--- config.mk ---
export PLATFORM = ihp-sg13g2
export DESIGN_NAME = inverter_bank_ctrl
export DESIGN_NICKNAME = d
export VERILOG_FILES = /design/src/rtl/inv_bank_pkg.sv /design/src/rtl/inv_bank_chan.sv /design/src/rtl/inverter_bank_ctrl.sv
export SDC_FILE = /design/constraint.sdc
export NUM_CORES = 1
export LEC_CHECK = 0
export ABC_AREA = 1
export BUFFER_PORTS_ARGS = -buffer_cell sg13g2_buf_2
export CAP_MARGIN = 15
export CORE_ASPECT_RATIO = 1.4
export CORE_MARGIN = 18
export CORE_UTILIZATION = 40
export CTS_BUF_LIST = sg13g2_buf_4
export DETAILED_ROUTE_END_ITERATION = 8
export PLACE_DENSITY = 0.62
export SLEW_MARGIN = 20
export SYNTH_ARGS = -nofsm -noshare
export SYNTH_HDL_FRONTEND = slang
export SYNTH_SLANG_ARGS = --single-unit
--- constraint.sdc ---
create_clock -name clk -period 2.7 [get_ports clk]
set_input_delay 0.54 -clock clk [delete_from_list [all_inputs] [get_ports clk]]
set_output_delay 0.54 -clock clk [all_outputs]
set_load 0.05 [all_outputs]
--- src/rtl/inv_bank_pkg.sv ---
// Shared types and reset constants for the clocked inverter bank.
package inv_bank_pkg;

  localparam int unsigned MODE_W = 2;

  typedef enum logic [MODE_W-1:0] {
    MODE_BUF  = 2'd0,
    MODE_INV  = 2'd1,
    MODE_TOG  = 2'd2,
    MODE_HOLD = 2'd3
  } mode_t;

  localparam mode_t       MODE_RST = MODE_BUF;
  localparam int unsigned FILT_RST = 0;

endpackage

--- src/rtl/inv_bank_chan.sv ---
// One channel: input synchroniser, glitch filter, and mode-selected output register.
module inv_bank_chan
  import inv_bank_pkg::*;
#(
  parameter int unsigned SYNC_STAGES = 2,
  parameter int unsigned FILT_W      = 3
) (
  input  logic              clk,
  input  logic              rst,
  input  logic              din,
  input  logic [MODE_W-1:0] mode,
  input  logic [FILT_W-1:0] filt,
  input  logic              cfg_hit,
  output logic              dout
);

  logic [SYNC_STAGES-1:0] sync;
  logic                   s;
  logic                   filtered;
  logic                   filt_next;
  logic [FILT_W-1:0]      cnt;
  logic [FILT_W-1:0]      cnt_next;
  logic                   dout_next;

  assign s = sync[SYNC_STAGES-1];

  // Qualify a change only after filt+1 consecutive mismatching edges; a config hit restarts qualification.
  always_comb begin
    filt_next = filtered;
    cnt_next  = '0;
    if (!cfg_hit && (s != filtered)) begin
      if (cnt >= filt) filt_next = s;
      else             cnt_next  = cnt + FILT_W'(1);
    end
  end

  // dout doubles as the toggle state, so entering TOG starts from the current output.
  always_comb begin
    dout_next = dout;
    case (mode_t'(mode))
      MODE_BUF:  dout_next = filt_next;
      MODE_INV:  dout_next = ~filt_next;
      MODE_TOG:  dout_next = dout ^ (filt_next & ~filtered);
      MODE_HOLD: dout_next = dout;
      default:   dout_next = dout;
    endcase
  end

  always_ff @(posedge clk or posedge rst) begin
    if (rst) begin
      sync     <= '0;
      filtered <= 1'b0;
      cnt      <= '0;
      dout     <= 1'b0;
    end else begin
      sync     <= {sync[SYNC_STAGES-2:0], din};
      filtered <= filt_next;
      cnt      <= cnt_next;
      dout     <= dout_next;
    end
  end

endmodule

--- src/rtl/inverter_bank_ctrl.sv ---
// Bank of NCH filtered digital channels with per-channel mode/filter config over a valid/ready port.
module inverter_bank_ctrl
  import inv_bank_pkg::*;
#(
  parameter  int unsigned NCH         = 4,
  parameter  int unsigned SYNC_STAGES = 2,
  parameter  int unsigned FILT_W      = 3,
  localparam int unsigned CH_W        = (NCH > 1) ? $clog2(NCH) : 1
) (
  input  logic              clk,
  input  logic              rst,
  input  logic [NCH-1:0]    din,
  output logic [NCH-1:0]    dout,
  input  logic              cfg_valid,
  output logic              cfg_ready,
  input  logic [CH_W-1:0]   cfg_ch,
  input  logic [MODE_W-1:0] cfg_mode,
  input  logic [FILT_W-1:0] cfg_filt,
  output logic              cfg_err
);

  logic [MODE_W-1:0] mode_q [NCH];
  logic [FILT_W-1:0] filt_q [NCH];
  logic [NCH-1:0]    hit_c;
  logic              accept_c;
  logic              in_range_c;

  assign accept_c   = cfg_valid & cfg_ready;
  assign in_range_c = 32'(cfg_ch) < NCH;

  // Handshake: one busy (apply) cycle after every accepted write; range error reported in that cycle.
  always_ff @(posedge clk or posedge rst) begin
    if (rst) begin
      cfg_ready <= 1'b1;
      cfg_err   <= 1'b0;
    end else begin
      cfg_ready <= ~accept_c;
      cfg_err   <= accept_c & ~in_range_c;
    end
  end

  for (genvar i = 0; i < NCH; i++) begin : g_ch
    assign hit_c[i] = accept_c & (cfg_ch == CH_W'(i));

    always_ff @(posedge clk or posedge rst) begin
      if (rst) begin
        mode_q[i] <= MODE_RST;
        filt_q[i] <= FILT_W'(FILT_RST);
      end else if (hit_c[i]) begin
        mode_q[i] <= cfg_mode;
        filt_q[i] <= cfg_filt;
      end
    end

    inv_bank_chan #(
      .SYNC_STAGES(SYNC_STAGES),
      .FILT_W     (FILT_W)
    ) u_chan (
      .clk    (clk),
      .rst    (rst),
      .din    (din[i]),
      .mode   (mode_q[i]),
      .filt   (filt_q[i]),
      .cfg_hit(hit_c[i]),
      .dout   (dout[i])
    );
  end

endmodule

--- ihp-sg13g2_excerpts/config.mk ---
# From ihp-sg13g2/config.mk (excerpt)
# The design's config.mk overrides what is set with ?=.
export DONT_USE_CELLS += \
sg13g2_lgcp_1 \
sg13g2_sighold \
sg13g2_slgcp_1 \
sg13g2_dfrbp_2
export IO_PLACER_V ?= Metal2
export IO_PLACER_H ?= Metal3
export MIN_ROUTING_LAYER    ?= Metal2
export MAX_ROUTING_LAYER    ?= Metal5
--- ihp-sg13g2_excerpts/tech.lef ---
# From ihp-sg13g2/lef/sg13g2_tech.lef (excerpt)
LAYER Metal1
  TYPE ROUTING ;
  DIRECTION HORIZONTAL ;
  PITCH 0.42 ;
  WIDTH 0.16 ;
END Metal1
LAYER Metal2
  TYPE ROUTING ;
  DIRECTION VERTICAL ;
  PITCH 0.48 ;
  WIDTH 0.20 ;
END Metal2
LAYER Metal3
  TYPE ROUTING ;
  DIRECTION HORIZONTAL ;
  PITCH 0.42 ;
  WIDTH 0.20 ;
END Metal3
LAYER Metal4
  TYPE ROUTING ;
  DIRECTION VERTICAL ;
  PITCH 0.48 ;
  WIDTH 0.20 ;
END Metal4
LAYER Metal5
  TYPE ROUTING ;
  DIRECTION HORIZONTAL ;
  PITCH 0.42 ;
  WIDTH 0.20 ;
END Metal5
# From ihp-sg13g2/lef/sg13g2_stdcell.lef (excerpt)
SITE CoreSite
  CLASS CORE ;
  SIZE 0.48 BY 3.78 ;
END CoreSite
--- ihp-sg13g2_excerpts/setRC.tcl ---
# From ihp-sg13g2/setRC.tcl (excerpt)
# kohm/um and pF/um, for estimates until the routed wires are extracted.
set_layer_rc -layer Metal2 -resistance 2.53519E-03 -capacitance 1.69121E-04
set_layer_rc -layer Metal3 -resistance 1.54329E-03 -capacitance 1.82832E-04
set_layer_rc -layer Metal4 -resistance 6.31424E-04 -capacitance 1.66454E-04
set_layer_rc -layer Metal5 -resistance 6.84051E-04 -capacitance 8.57431E-05
set_wire_rc -signal -resistance 2.07259E-03 -capacitance 1.73072E-04
set_wire_rc -clock -resistance 2.48603E-03 -capacitance 1.44812E-04
--- ihp-sg13g2_excerpts/cells.lib ---
/* Parts of the Liberty data used for synthesis and timing (excerpt, values as in the source). It
   holds, for a selection of cell families, the type with the most instances after synthesis of the
   first run. Some cells of the worst setup path after layout of the first run are included. Some of
   that path's arcs have their delay table, with only the index points near the path's slews and
   loads. Where several tables fit an arc's edges, the slowest sets its delay; tables that set no
   delay on this path are left out. Everything else is left out. */
/* ihp-sg13g2/lib/sg13g2_stdcell_typ_1p20V_25C.lib */
library (sg13g2_stdcell_typ_1p20V_25C) {
  delay_model : table_lookup;
  capacitive_load_unit (1,pf);
  leakage_power_unit : "1pW";
  time_unit : "1ns";
  voltage_unit : "1V";
  nom_temperature : 25;
  nom_voltage : 1.2;
  operating_conditions (sg13g2_stdcell_typ_1p20V_25C) {
    process : 1;
    temperature : 25;
    voltage : 1.2;
  }
  lu_table_template (TIMING_DELAY_7x7ds1) {
    variable_1 : input_net_transition;
    variable_2 : total_output_net_capacitance;
  }
  cell (sg13g2_buf_2) {
    area : 9.072;
    pin (X) {
      direction : "output";
      function : "A";
      timing () {
        related_pin : "A";
        timing_sense : positive_unate;
        timing_type : combinational;
        cell_rise (TIMING_DELAY_7x7ds1) {
          index_1 ("0.0186, 0.0966");
          index_2 ("0.001, 0.0468, 0.078");
          values ( \
            "0.0560683, 0.126202, 0.169967", \
            "0.0935084, 0.164723, 0.20844" \
          );
        }
      }
    }
    pin (A) {
      direction : "input";
      capacitance : 0.00261926;
    }
  }
  cell (sg13g2_dfrbpq_1) {
    area : 48.9888;
    cell_leakage_power : 510.516;
    pin (Q) {
      direction : "output";
      function : "IQ";
    }
    pin (CLK) {
      direction : "input";
      capacitance : 0.00276968;
    }
    pin (D) {
      direction : "input";
      capacitance : 0.00141962;
    }
    pin (RESET_B) {
      direction : "input";
      capacitance : 0.00508666;
    }
    ff (IQ,IQN) {
      clear : "RESET_B'";
      clocked_on : "CLK";
      next_state : "D";
    }
  }
  cell (sg13g2_inv_1) {
    area : 5.4432;
    cell_leakage_power : 63.0032;
    pin (Y) {
      direction : "output";
      function : "!(A)";
    }
    pin (A) {
      direction : "input";
      capacitance : 0.00286745;
    }
  }
  cell (sg13g2_inv_4) {
    area : 10.8864;
    pin (Y) {
      direction : "output";
      function : "!(A)";
      timing () {
        related_pin : "A";
        timing_sense : negative_unate;
        timing_type : combinational;
        cell_fall (TIMING_DELAY_7x7ds1) {
          index_1 ("0.0186, 0.0966");
          index_2 ("0.001, 0.0936");
          values ( \
            "0.0162646, 0.0721143", \
            "0.0319803, 0.117677" \
          );
        }
      }
    }
    pin (A) {
      direction : "input";
      capacitance : 0.0112211;
    }
  }
  cell (sg13g2_nand2_1) {
    area : 7.2576;
    cell_leakage_power : 81.2456;
    pin (Y) {
      direction : "output";
      function : "!(A*B)";
    }
    pin (A) {
      direction : "input";
      capacitance : 0.00288593;
    }
    pin (B) {
      direction : "input";
      capacitance : 0.00297812;
    }
  }
  cell (sg13g2_nand3_1) {
    area : 9.072;
    pin (Y) {
      direction : "output";
      function : "!(A*B*C)";
      timing () {
        related_pin : "A";
        timing_sense : negative_unate;
        timing_type : combinational;
        cell_fall (TIMING_DELAY_7x7ds1) {
          index_1 ("0.0186, 0.0966, 0.174");
          index_2 ("0.001, 0.0234, 0.039, 0.0648");
          values ( \
            "0.0439296, 0.180243, 0.273306, 0.426913", \
            "0.0694206, 0.217081, 0.310674, 0.464647", \
            "0.0856332, 0.252329, 0.347774, 0.502035" \
          );
        }
      }
    }
    pin (A) {
      direction : "input";
      capacitance : 0.00287977;
    }
    pin (B) {
      direction : "input";
      capacitance : 0.00300949;
    }
    pin (C) {
      direction : "input";
      capacitance : 0.00297917;
    }
  }
  cell (sg13g2_nor2_1) {
    area : 7.2576;
    cell_leakage_power : 82.9235;
    pin (Y) {
      direction : "output";
      function : "!(A+B)";
    }
    pin (A) {
      direction : "input";
      capacitance : 0.00304068;
    }
    pin (B) {
      direction : "input";
      capacitance : 0.00291906;
    }
  }
  cell (sg13g2_nor2b_1) {
    area : 9.072;
    pin (Y) {
      direction : "output";
      function : "!(A+!B_N)";
      timing () {
        related_pin : "B_N";
        timing_sense : positive_unate;
        timing_type : combinational;
        cell_fall (TIMING_DELAY_7x7ds1) {
          index_1 ("0.0186, 0.0966");
          index_2 ("0.001, 0.0234");
          values ( \
            "0.0589287, 0.112919", \
            "0.0923238, 0.147495" \
          );
        }
      }
    }
    pin (A) {
      direction : "input";
      capacitance : 0.00292348;
    }
    pin (B_N) {
      direction : "input";
      capacitance : 0.00226593;
    }
  }
  cell (sg13g2_nor3_1) {
    area : 9.072;
    pin (Y) {
      direction : "output";
      function : "!(A+B+C)";
      timing () {
        related_pin : "C";
        timing_sense : negative_unate;
        timing_type : combinational;
        cell_fall (TIMING_DELAY_7x7ds1) {
          index_1 ("0.0186, 0.0966, 0.174, 0.3294");
          index_2 ("0.001, 0.0234, 0.039");
          values ( \
            "0.0238641, 0.073307, 0.106512", \
            "0.0474234, 0.119443, 0.155677", \
            "0.0598103, 0.153787, 0.196343", \
            "0.0751983, 0.2049, 0.259877" \
          );
        }
      }
    }
    pin (A) {
      direction : "input";
      capacitance : 0.00301098;
    }
    pin (B) {
      direction : "input";
      capacitance : 0.00302226;
    }
    pin (C) {
      direction : "input";
      capacitance : 0.00289876;
    }
  }
  cell (sg13g2_o21ai_1) {
    area : 9.072;
    cell_leakage_power : 126.64;
    pin (Y) {
      direction : "output";
      function : "!((A1+A2)*B1)";
      timing () {
        related_pin : "B1";
        timing_sense : negative_unate;
        timing_type : combinational;
        when : "(!A1 * A2)";
        cell_rise (TIMING_DELAY_7x7ds1) {
          index_1 ("0.0186, 0.0966");
          index_2 ("0.001, 0.0234, 0.039");
          values ( \
            "0.0262113, 0.103863, 0.156151", \
            "0.049992, 0.147256, 0.200681" \
          );
        }
      }
    }
    pin (A1) {
      direction : "input";
      capacitance : 0.00337155;
    }
    pin (A2) {
      direction : "input";
      capacitance : 0.0033406;
    }
    pin (B1) {
      direction : "input";
      capacitance : 0.00320963;
    }
  }
}
### After elaboration in Yosys (flattened, before gate mapping)

Index checks and enable logic that the tools add are counted.
W data, S select, Z words.

| operators by class | value |
|---|---|
| add/sub/neg operators | 4 |
| magnitude comparators | 4 |
| equal/unequal tests | 19 |
| multiplexer cells | 20 |
| bitwise logic cells | 22 |
| reductions and logical operators | 13 |

Operator list:

| kind | count |
|---|---|
| $mux W3 | 8 |
| $eq A2 B2 Y1 const B | 10 |
| $add A3 B1 Y3 const B | 4 |
| $ge A3 B3 Y1 | 4 |
| $pmux W1 S3 | 4 |
| $eq A2 B1 Y1 const B | 5 |
| $logic_not A2 Y1 | 5 |
| $and A1 B1 Y1 | 9 |
| $not A1 Y1 | 9 |
| $mux W1 | 8 |
| $logic_and A1 B1 Y1 | 4 |
| $logic_not A1 Y1 | 4 |
| $ne A1 B1 Y1 | 4 |
| $xor A1 B1 Y1 | 4 |

| storage, ports and cells | value |
|---|---|
| flip-flop bits (word level) | 49 |

### Longest topological paths before layout

Gate-level depths: netlist of the first run.

| depth | value |
|---|---|
| depth in word-level cells | 8 |
| mapped depth | 11 |
| gate-level depth less buffers | 11 |

### Cells and area by module

Synthesis of the first run repeated with hierarchy kept, for this count alone.

| unflattened totals | value |
|---|---|
| cell total of the unflattened synthesis | 310 |
| area, all modules | 4632.2 um^2 |

By module, submodules not included:

| module | instances | cells each | area each (um^2) |
|---|---|---|---|
| inv_bank_chan | 4 | 52 | 738.5 |
| inverter_bank_ctrl | 1 | 102 | 1678.3 |

### Worst setup path after synthesis of the first run

Ideal clock, no wire load.

| path | value |
|---|---|
| path type | input to register |
| start | input cfg_ch[1] |
| end | register g_ch[1].u_chan.dout |
| setup time | 0.118 ns |
| arrival | 1.088 ns |
| required time | 2.582 ns |
| setup slack | 1.494 ns |
| stages | 9 |
| path buffers | 0 |
| cell sequence | nor3_2 nand2_2 nand3_1 nand2_2 nand2_2 nand2_2 nand2_1 nor2b_2 nor2b_2 |

| on the way | value |
|---|---|
| longest elaborated chain between the ends | 8 |
| elaborated cells on any way between the ends | 9 |
| classes of those cells | 1 x eq/ne; 2 x mux; 4 x bitwise; 2 x reduce/logical |

Ends and longest elaborated chain:

| element | RTL line | RTL |
|---|---|---|
| from (decl) | inverter_bank_ctrl.sv:16 | `input logic [CH_W-1:0] cfg_ch,` |
| $eq A2 B1 Y1 (*) | inverter_bank_ctrl.sv:43 | `assign hit_c[i] = accept_c & (cfg_ch == CH_W'(i));` |
| $and A1 B1 Y1 (*) | inverter_bank_ctrl.sv:43 |  |
| $logic_not A1 Y1 (*) | inv_bank_chan.sv:31 | `if (!cfg_hit && (s != filtered)) begin` |
| $logic_and A1 B1 Y1 (*) | inv_bank_chan.sv:31 |  |
| $mux W1 (*) | inv_bank_chan.sv:31 |  |
| via g_ch[1].u_chan.filt_next | inv_bank_chan.sv:20 | `logic filt_next;` |
| $and A1 B1 Y1 | inv_bank_chan.sv:43 | `MODE_TOG: dout_next = dout ^ (filt_next & ~filtered);` |
| $xor A1 B1 Y1 | inv_bank_chan.sv:43 |  |
| $pmux W1 S3 (*) | inv_bank_chan.sv:40 | `case (mode_t'(mode))` |
| to (signal assigned) | inv_bank_chan.sv:59 | `dout <= dout_next;` |
| to (decl) | inv_bank_chan.sv:14 | `output logic dout` |

Mark *: on every way through the listed nets, which the timed path passes. The rest lies on a longest branch.
A chain may end at the register's enable or synchronous reset.

### Final worst setup path of the first run

| path | value |
|---|---|
| start | input cfg_valid |
| end | register g_ch[2].u_chan.cnt[1] |

| on the way | value |
|---|---|
| longest elaborated chain between the ends | 5 |

Ends and longest elaborated chain:

| element | RTL line | RTL |
|---|---|---|
| from (decl) | inverter_bank_ctrl.sv:14 | `input logic cfg_valid,` |
| $and A1 B1 Y1 | inverter_bank_ctrl.sv:28 | `assign accept_c = cfg_valid & cfg_ready;` |
| $and A1 B1 Y1 | inverter_bank_ctrl.sv:43 |  |
| $logic_not A1 Y1 | inv_bank_chan.sv:31 |  |
| $logic_and A1 B1 Y1 | inv_bank_chan.sv:31 |  |
| $mux W3 | inv_bank_chan.sv:31 |  |
| via g_ch[2].u_chan.cnt_next[1] | inv_bank_chan.sv:22 | `logic [FILT_W-1:0] cnt_next;` |
| to (signal assigned) | inv_bank_chan.sv:58 | `cnt <= cnt_next;` |
| to (decl) | inv_bank_chan.sv:21 | `logic [FILT_W-1:0] cnt;` |

The timed path passes the listed nets, and every way through them passes these cells.

### The excerpt's cells in the synthesized netlist of the first run

Cells by type:

| cell | count | area (um^2) |
|---|---|---|
| nand2_1 | 52 | 377.4 |
| dfrbpq_1 | 49 | 2400.5 |
| inv_1 | 40 | 217.7 |
| o21ai_1 | 27 | 244.9 |
| nor2_1 | 24 | 174.2 |
| nand3_1 | 19 | 172.4 |
| nor2b_1 | 9 | 81.6 |
| nor3_1 | 5 | 45.4 |
| buf_2 | 2 | 18.1 |
| inv_4 | 1 | 10.9 |
| other types (15) | 51 | 538.8 |
| total | 279 | 4281.9 |

### Slew, load and delay along the final worst setup path of the first run

Extracted parasitics: loads include the wires, and delays are computed at the effective capacitance, not at the whole load.

| launch | value |
|---|---|
| path type | input to register |
| input arrival | 0.5400 ns |

Arc by arc:

| cell | timing arc | transitions | wire delay to the input (ns) | input transition (ns) | load capacitance (pF) | cell delay (ns) |
|---|---|---|---|---|---|---|
| buf_2 | A to X | rise to rise | 0.0000 | 0.0001 | 0.0123 | 0.0643 |
| inv_4 | A to Y | rise to fall | 0.0001 | 0.0348 | 0.0134 | 0.0278 |
| nor2_2 | B to Y | fall to rise | 0.0001 | 0.0186 | 0.0088 | 0.0548 |
| nand3_1 | A to Y | rise to fall | 0.0000 | 0.0570 | 0.0283 | 0.2276 |
| buf_1 | A to X | fall to fall | 0.0005 | 0.2484 | 0.0209 | 0.1714 |
| buf_1 | A to X | fall to fall | 0.0001 | 0.0768 | 0.0181 | 0.1201 |
| nor2b_1 | B_N to Y | fall to fall | 0.0001 | 0.0650 | 0.0039 | 0.0860 |
| o21ai_1 | B1 to Y | fall to rise | 0.0000 | 0.0350 | 0.0126 | 0.0737 |
| nor3_1 | C to Y | rise to fall | 0.0001 | 0.1553 | 0.0035 | 0.0668 |

| end of the path | value |
|---|---|
| arrival | 1.4336 ns |
| required time | 2.8204 ns |
| setup slack | 1.3868 ns |

==> results of run 1 <==
[synth_stat cells (3+ instances only)]
master    number  area share [%]
nand2b_1       4            0.85
buf_1          9             1.5
a22oi_1        3            0.76
nand3_1       19             4.0
nor3_1         5             1.1
dfrbpq_1      49              56
nand4_1        7             1.8
a21oi_2        3             1.0
nor2_1        24             4.1
nand2_2        8             2.0
nand2_1       52             8.8
a21oi_1        4            0.85
xor2_1         3             1.0
nor2b_1        9             1.9
inv_1         40             5.1
o21ai_1       27             5.7
[per-stage QoR]
step                      setup slack (ns)  utilization, %  total power, uW
after global placement               1.166           42.47             1715
after global routing                 1.306           44.08             2114
after CTS                            1.390           44.08             2019
after floorplan                      1.095               -             1628
final                                1.387           44.08             2003
after detailed placement             1.132           42.47             1727
[metal layers]
metal | vias to the layer above | track usage, %
Metal1 | 982 | -
Metal2 | 746 | 13.20
Metal3 | 22 | 6.307
Metal4 | 0 | 0.1183
Metal5 | - | 0
[area by class of cell]
type                    count  area [um^2]  share of cell area, %
clock buffers               9        130.6                  2.820
multi-input cells         175         1548                  33.41
tie cells                   1        7.258                 0.1567
flip-flops and latches     49         2400                  51.82
repair buffers             32        264.9                  5.719
inverters                  43        243.1                  5.249
clock inverters             7        38.10                 0.8226
[registers in the layout, summed over array words and instances (netlist names)]
signal,count
cfg_ready,1
g_ch.u_chan.sync,8
mode_q,8
g_ch.u_chan.cnt,12
filt_q,12
g_ch.u_chan.dout,4
g_ch.u_chan.filtered,4
[critical path: cells and delay by family]
kind	cells	cell delay (ns)
compound gates	1	0.07
simple gates	4	0.44
buf+inv	4	0.38
[cell families (layout without fill, tap and decap cells)]
kind of cell / count (synthesis) / count (layout) / share of synthesized area (%)
buffers and inverters: 54 / 91 / 7.627
XOR/XNOR: 4 / 4 / 1.356
flip-flops: 49 / 49 / 56.06
AND/OR/NAND/NOR: 134 / 134 / 26.44
AO/OA/AOI/OAI: 37 / 37 / 8.345
other: 1 / 1 / 0.1695
[path summary, 6_finish.rpt]
path	start	to	slack, ns	depth (start not counted)
max in group asynchronous	rst	filt_q[2]	1.52	4
hold / removal	g_ch[0].u_chan.sync[0]	g_ch[0].u_chan.sync[1]	0.20	0
hold reg to reg	g_ch[0].u_chan.sync[0]	g_ch[0].u_chan.sync[1]	0.20	0
setup / recovery	cfg_valid	g_ch[2].u_chan.cnt[1]	1.39	9
min in group asynchronous	rst	g_ch[0].u_chan.dout	0.65	2
setup reg to reg	cfg_ready	g_ch[2].u_chan.cnt[1]	1.54	7
[report_power, final]
group / internal (uW) / switching (uW)
Clock: 131 / 161
Combinational: 172 / 263
Sequential: 1190 / 82.7
==> summary.txt, run 1 <==
Timing
  • Max-slew headroom: 90.10%
  • Layout Skew: 0.003225 ns
  • Slew @ Worst Pin: 0.2484 ns
  • Final setup viols: 0
  • Period utilization: 48.64%
  • Max-fanout violation count: 0
  • Max-slew violations: 0
  • Tmin final: 1.313 ns
  • Hold Slack: 0.1972 ns
  • Max Clk Rate: 0.7615 GHz
  • Setup TNS: 0 ns
  • Fin. Hold Viols: 0
  • RSZ-0062 raised after global routing: no

Final layout
  • Post-route non-filler standard cell count: 316
  • Synth-to-Final Area Change: 8.178%
  • Share of layout cells above drive strength 1: 14.87%
  • Commonest non-fill, non-tap cells in the layout: nand2_1 (52), dfrbpq_1 (49), inv_1 (47), o21ai_1 (27), nor2_1 (24)
  • FILL cells: 650
  • Commonest non-fill, non-tap cell in the layout: nand2_1
  • Nets: 325
  • N_diodes: 0
  • Design area: 4632 um^2

Place
  • Placer Congestion: 0.5133
  • Number of port buffers: 18
  • Placed wire-length estimate: 4721 um
  • Area after DPL: 4463 um^2
  • # placed instances: 300

Critical path
  • Critical-path top delay cell: nand3_1
  • Crit path DAT: 1.43 ns
  • Critical path, cell by cell: buf_2 > inv_4 > nor2_2 > nand3_1 > buf_1 > buf_1 > nor2b_1 > o21ai_1 > nor3_1
  • Critical path endpoint category: register
  • Most used cell, CP: buf_1
  • Critical path class: input port to register
  • Worst setup SP type: input port
  • Worst-path fanout max: 7
  • Req. time, crit path: 2.82 ns
  • CP max stage delay: 0.23 ns

Logic synthesis
  • Post-Synthesis Cell Area: 4282 um^2
  • Flop and latch count out of synthesis: 49
  • Main synth FF type: dfrbpq_1
  • Post-synthesis net count: 293
  • Cells after Synth: 279
  • Yosys Warn Count: 1
  • Mean post-synth cell area: 15.35 um^2
  • Seq/Total Area, Yosys: 56.06%
  • Yosys cell types: 25

Die
  • Row Count: 32
  • Total core area: 10,510 um^2
  • Die width: 123.4 um
  • Die height: 158.4 um
  • Die ar.: 19,560 um^2
  • Well Taps: 0
  • Initial core utilization: 40.75%
  • Num ports: 20

Global route
  • Vias in the first global route: 1,740
  • Largest net degree at the start of global routing: 9
  • Grt ovf: 0
  • Global-route wire length before repair: 10,170 um
  • Initial antenna violation count: 0
  • GRT Total Usage: 4.685%

CTS
  • Clock tree from TritonCTS: built
  • Total CTS buffers: 9
  • Post-CTS Setup Bufs: 0
  • Worst-path clk slew: 0.05 ns
  • Clock root buffer: buf_4
  • Resize count post-CTS: 0
  • # clock sinks: 49
  • Hold buffer count at cts: 0
  • H-tree depth: 3
  • Clock latency at the later pin of the worst-skew pair: 0.24 ns
  • Clock buffer depth: 2

Power and ir drop
  • Cell Pwr Density: 432.3 nW/um^2
  • Leak: 0.3834 uW
  • Maximum vdd ir drop: 0.003261 V

Routing
  • Vias/cell: 5.538
  • Drt pass-1 iters: 4
  • 1st-iter DRT viols: 71
  • Detailed-route via count: 1,750
  • WL Metal4: 125 um
  • Metal3 WL: 2443 um
  • Total wire length: 6188 um
  • DR top layer: Metal4
  • WL/cell: 19.58 um
  • DRT antenna net count: 0
  • Wl on Metal2: 3619 um
  • DRC errors left: 0

Run status
  • Status: finished clean

Job
  • Max-cap viol count: 0

Min path
  • Hold Crit Class: register to register
Power figures use the tool's default switching activity.
==> run 2, diff against run 1 <==
--- a/config.mk
+++ b/config.mk
@@ -13,7 +13,7 @@
 export CORE_UTILIZATION = 40
 export CTS_BUF_LIST = sg13g2_buf_4
 export DETAILED_ROUTE_END_ITERATION = 8
-export PLACE_DENSITY = 0.62
+export PLACE_DENSITY = 0.64
 export SLEW_MARGIN = 20
 export SYNTH_ARGS = -nofsm -noshare
 export SYNTH_HDL_FRONTEND = slang
==> constraint.sdc (replaced) <==
create_clock -name clk -period 1.08 [get_ports clk]
set_input_delay 0.216 -clock clk [delete_from_list [all_inputs] [get_ports clk]]
set_output_delay 0.216 -clock clk [all_outputs]
set_load 0.05 [all_outputs]
==> summary.txt, run 2 (synthesis gave the netlist of run 1 again) <==
Global route
  • Grt ovf: 0 (unchanged)
  • Largest net degree at the start of global routing: 9 (unchanged)
  • Vias in the first global route: 1,816 (+4.4%)
  • GRT Total Usage: 4.828% (+0.14 points)
  • Global-route wire length before repair: 10,630 um (+4.5%)
  • Initial antenna violation count: 0 (unchanged)

Die
  • Total core area: 10,510 um^2 (unchanged)
  • Die height: 158.4 um (unchanged)
  • Row Count: 32 (unchanged)
  • Die ar.: 19,560 um^2 (unchanged)
  • Well Taps: 0 (unchanged)
  • Num ports: 20 (unchanged)
  • Die width: 123.4 um (unchanged)
  • Initial core utilization: 40.75% (unchanged)

Timing
  • Max-slew violations: 0 (unchanged)
  • Setup TNS: 0 ns (unchanged)
  • Layout Skew: 0.003969 ns (+0.0007438 ns)
  • Fin. Hold Viols: 0 (unchanged)
  • Slew @ Worst Pin: 0.2193 ns (-0.02908 ns)
  • Tmin final: 0.9614 ns
  • RSZ-0062 raised after global routing: no
  • Max Clk Rate: 1.040 GHz
  • Max-slew headroom: 91.25% (+1.2 points)
  • Hold Slack: 0.06013 ns (-0.1370 ns)
  • Final setup viols: 0 (unchanged)
  • Period utilization: 89.02%
  • Max-fanout violation count: 0 (unchanged)

Routing
  • WL/cell: 19.23 um (-1.8%)
  • DRC errors left: 0 (unchanged)
  • Total wire length: 6191 um (about the same)
  • Vias/cell: 5.382 (-2.8%)
  • 1st-iter DRT viols: 71 (unchanged)
  • Detailed-route via count: 1,733 (-0.97%)
  • DRT antenna net count: 0 (unchanged)
  • Drt pass-1 iters: 4 (unchanged)

CTS
  • Clock tree from TritonCTS: built
  • Clock latency at the later pin of the worst-skew pair: 0.24 ns (about the same)
  • # clock sinks: 49 (unchanged)
  • Total CTS buffers: 9 (unchanged)
  • H-tree depth: 3 (unchanged)
  • Hold buffer count at cts: 0 (unchanged)
  • Clock buffer depth: 2 (unchanged)
  • Clock root buffer: buf_4
  • Worst-path clk slew: 0.05 ns (about the same)

Final layout
  • Commonest non-fill, non-tap cell in the layout: nand2_1
  • Design area: 4716 um^2 (+1.8%)
  • Commonest non-fill, non-tap cells in the layout: nand2_1 (52), dfrbpq_1 (47), inv_1 (46), o21ai_1 (27), nor2_1 (24)
  • Share of layout cells above drive strength 1: 17.08% (+2.2 points)
  • N_diodes: 0 (unchanged)
  • Nets: 331 (+1.8%)
  • Biggest regs: filt_q (12), g_ch.u_chan.cnt (12)
  • Utilization after layout: 44.87% (+0.79 points)
  • Synth-to-Final Area Change: 10.13%

Min path
  • Hold endpoint: g_ch[2].u_chan.sync[0]
  • Worst Hold Path Cells: 1 (+1)
  • Hold Crit Class: input port to register
  • Hold Startpoint: din[2]

Critical path
  • Reg2Reg Depth: 9 (+2)
  • Critical path class: register to register
  • Req. time, crit path: 1.20 ns (-1.62 ns)
  • Worst setup SP type: register
  • Critical path endpoint category: register
  • Worst reg-to-reg setup slack: 0.12 ns (-1.42 ns)
  • RR Endpoint: g_ch[3].u_chan.dout
  • Worst-path fanout max: 6 (-1)
  • Worst r2r src: cfg_ready
  • Crit path DAT: 1.08 ns (-0.35 ns)

Place
  • Placed wire-length estimate: 4798 um (+1.6%)
  • Area after DPL: 4543 um^2 (+1.8%)
  • Placer Congestion: 0.4911 (-4.3%)
  • Number of port buffers: 18 (unchanged)

Power and ir drop
  • Maximum vdd ir drop: 0.006631 V (+100%)
  • Int Pwr: 3752 uW (+150%)
  • Leak: 0.3822 uW (-0.31%)
  • Cell Pwr Density: 1065 nW/um^2 (+150%)
  • Reg power frac: 63.4% (-0.3 points)
  • Switch share: 25.32% (about the same)
  • Comb pwr share: 22.0% (+0.3 points)
  • Clk pwr share: 14.7% (+0.2 points)
  • P_sw: 1272 uW (+150%)

Run status
  • Status: finished clean

Job
  • Max-cap viol count: 0 (unchanged)
==> run 2: changes by cell type in the layout (fill, tap and decap cells not counted), moves of 2 or more <==
cell,delta
buf_2,+2
buf_4,+2
dfrbpq_1,-2
dfrbpq_2,+2
==> run 2: critical path, cell delays in order, from the launching register on <==
cell	delay (ns)
dfrbpq_2	0.21
nor2_2	0.07
nand3_1	0.18
nand3_1	0.10
nand2b_2	0.06
nand2_2	0.05
nand2_1	0.05
nand2_1	0.04
nand2_1	0.05
nand2_1	0.03
==> run 2: power by group through the flow <==
stage | clock network, uW | registers, uW | logic [uW]
6_report | 736 | 3190 | 1100
5_1_grt | 833 | 3230 | 1260
4_1_cts | 763 | 3190 | 1110
3_5_place_dp | 0 | 3220 | 1110
3_3_place_gp | 0 | 3220 | 1080
2_1_floorplan | 0 | 3150 | 912
==> run 2: area by class of cell <==
cell class	count	area, um^2
fillers	641	5793
flip-flops and latches	49	2404
multi-input cells	175	1548
repair buffers	38	342.9
inverters	43	244.9
clock buffers	9	130.6
clock inverters	7	38.10
tie cells	1	7.258
==> run 2: worst max-delay path by stage <==
stage | start | endpoint | slack [ns]
2_1_floorplan | cfg_ch[1] | g_ch[1].u_chan.dout | 0.20
3_3_place_gp | cfg_ch[0] | g_ch[2].u_chan.dout | 0.05
3_5_place_dp | cfg_valid | g_ch[3].u_chan.dout | 0.03
4_1_cts | cfg_ready | g_ch[2].u_chan.dout | 0.08
5_1_grt | g_ch[0].u_chan.cnt[0] | g_ch[0].u_chan.dout | 0.009
6_report | cfg_ready | g_ch[3].u_chan.dout | 0.12
==> run 2: timing repair <==
item,in CTS,in global routing
hold endpoints to repair,0,0
setup endpoints to repair,0,3
setup buffers,0,0
gates resized for setup,0,2
==> run 2: metal layers <==
metal	track usage (%)	up-vias	routed length [um]
Metal3	7.275	14	2588
Metal2	12.70	719	3561
Metal4	0	0	40
Metal1	-	1000	-
Metal5	0	-	0
==> run 2: metrics by stage <==
step / std cells / worst slack [ns] / total power [uW]
final: 322 / 0.1186 / 5024
after floorplan: 279 / 0.1979 / 4066
after global placement: 306 / 0.04701 / 4297
after global routing: 322 / 0.009370 / 5320
after detailed placement: 306 / 0.02852 / 4328
after CTS: 322 / 0.08409 / 5063
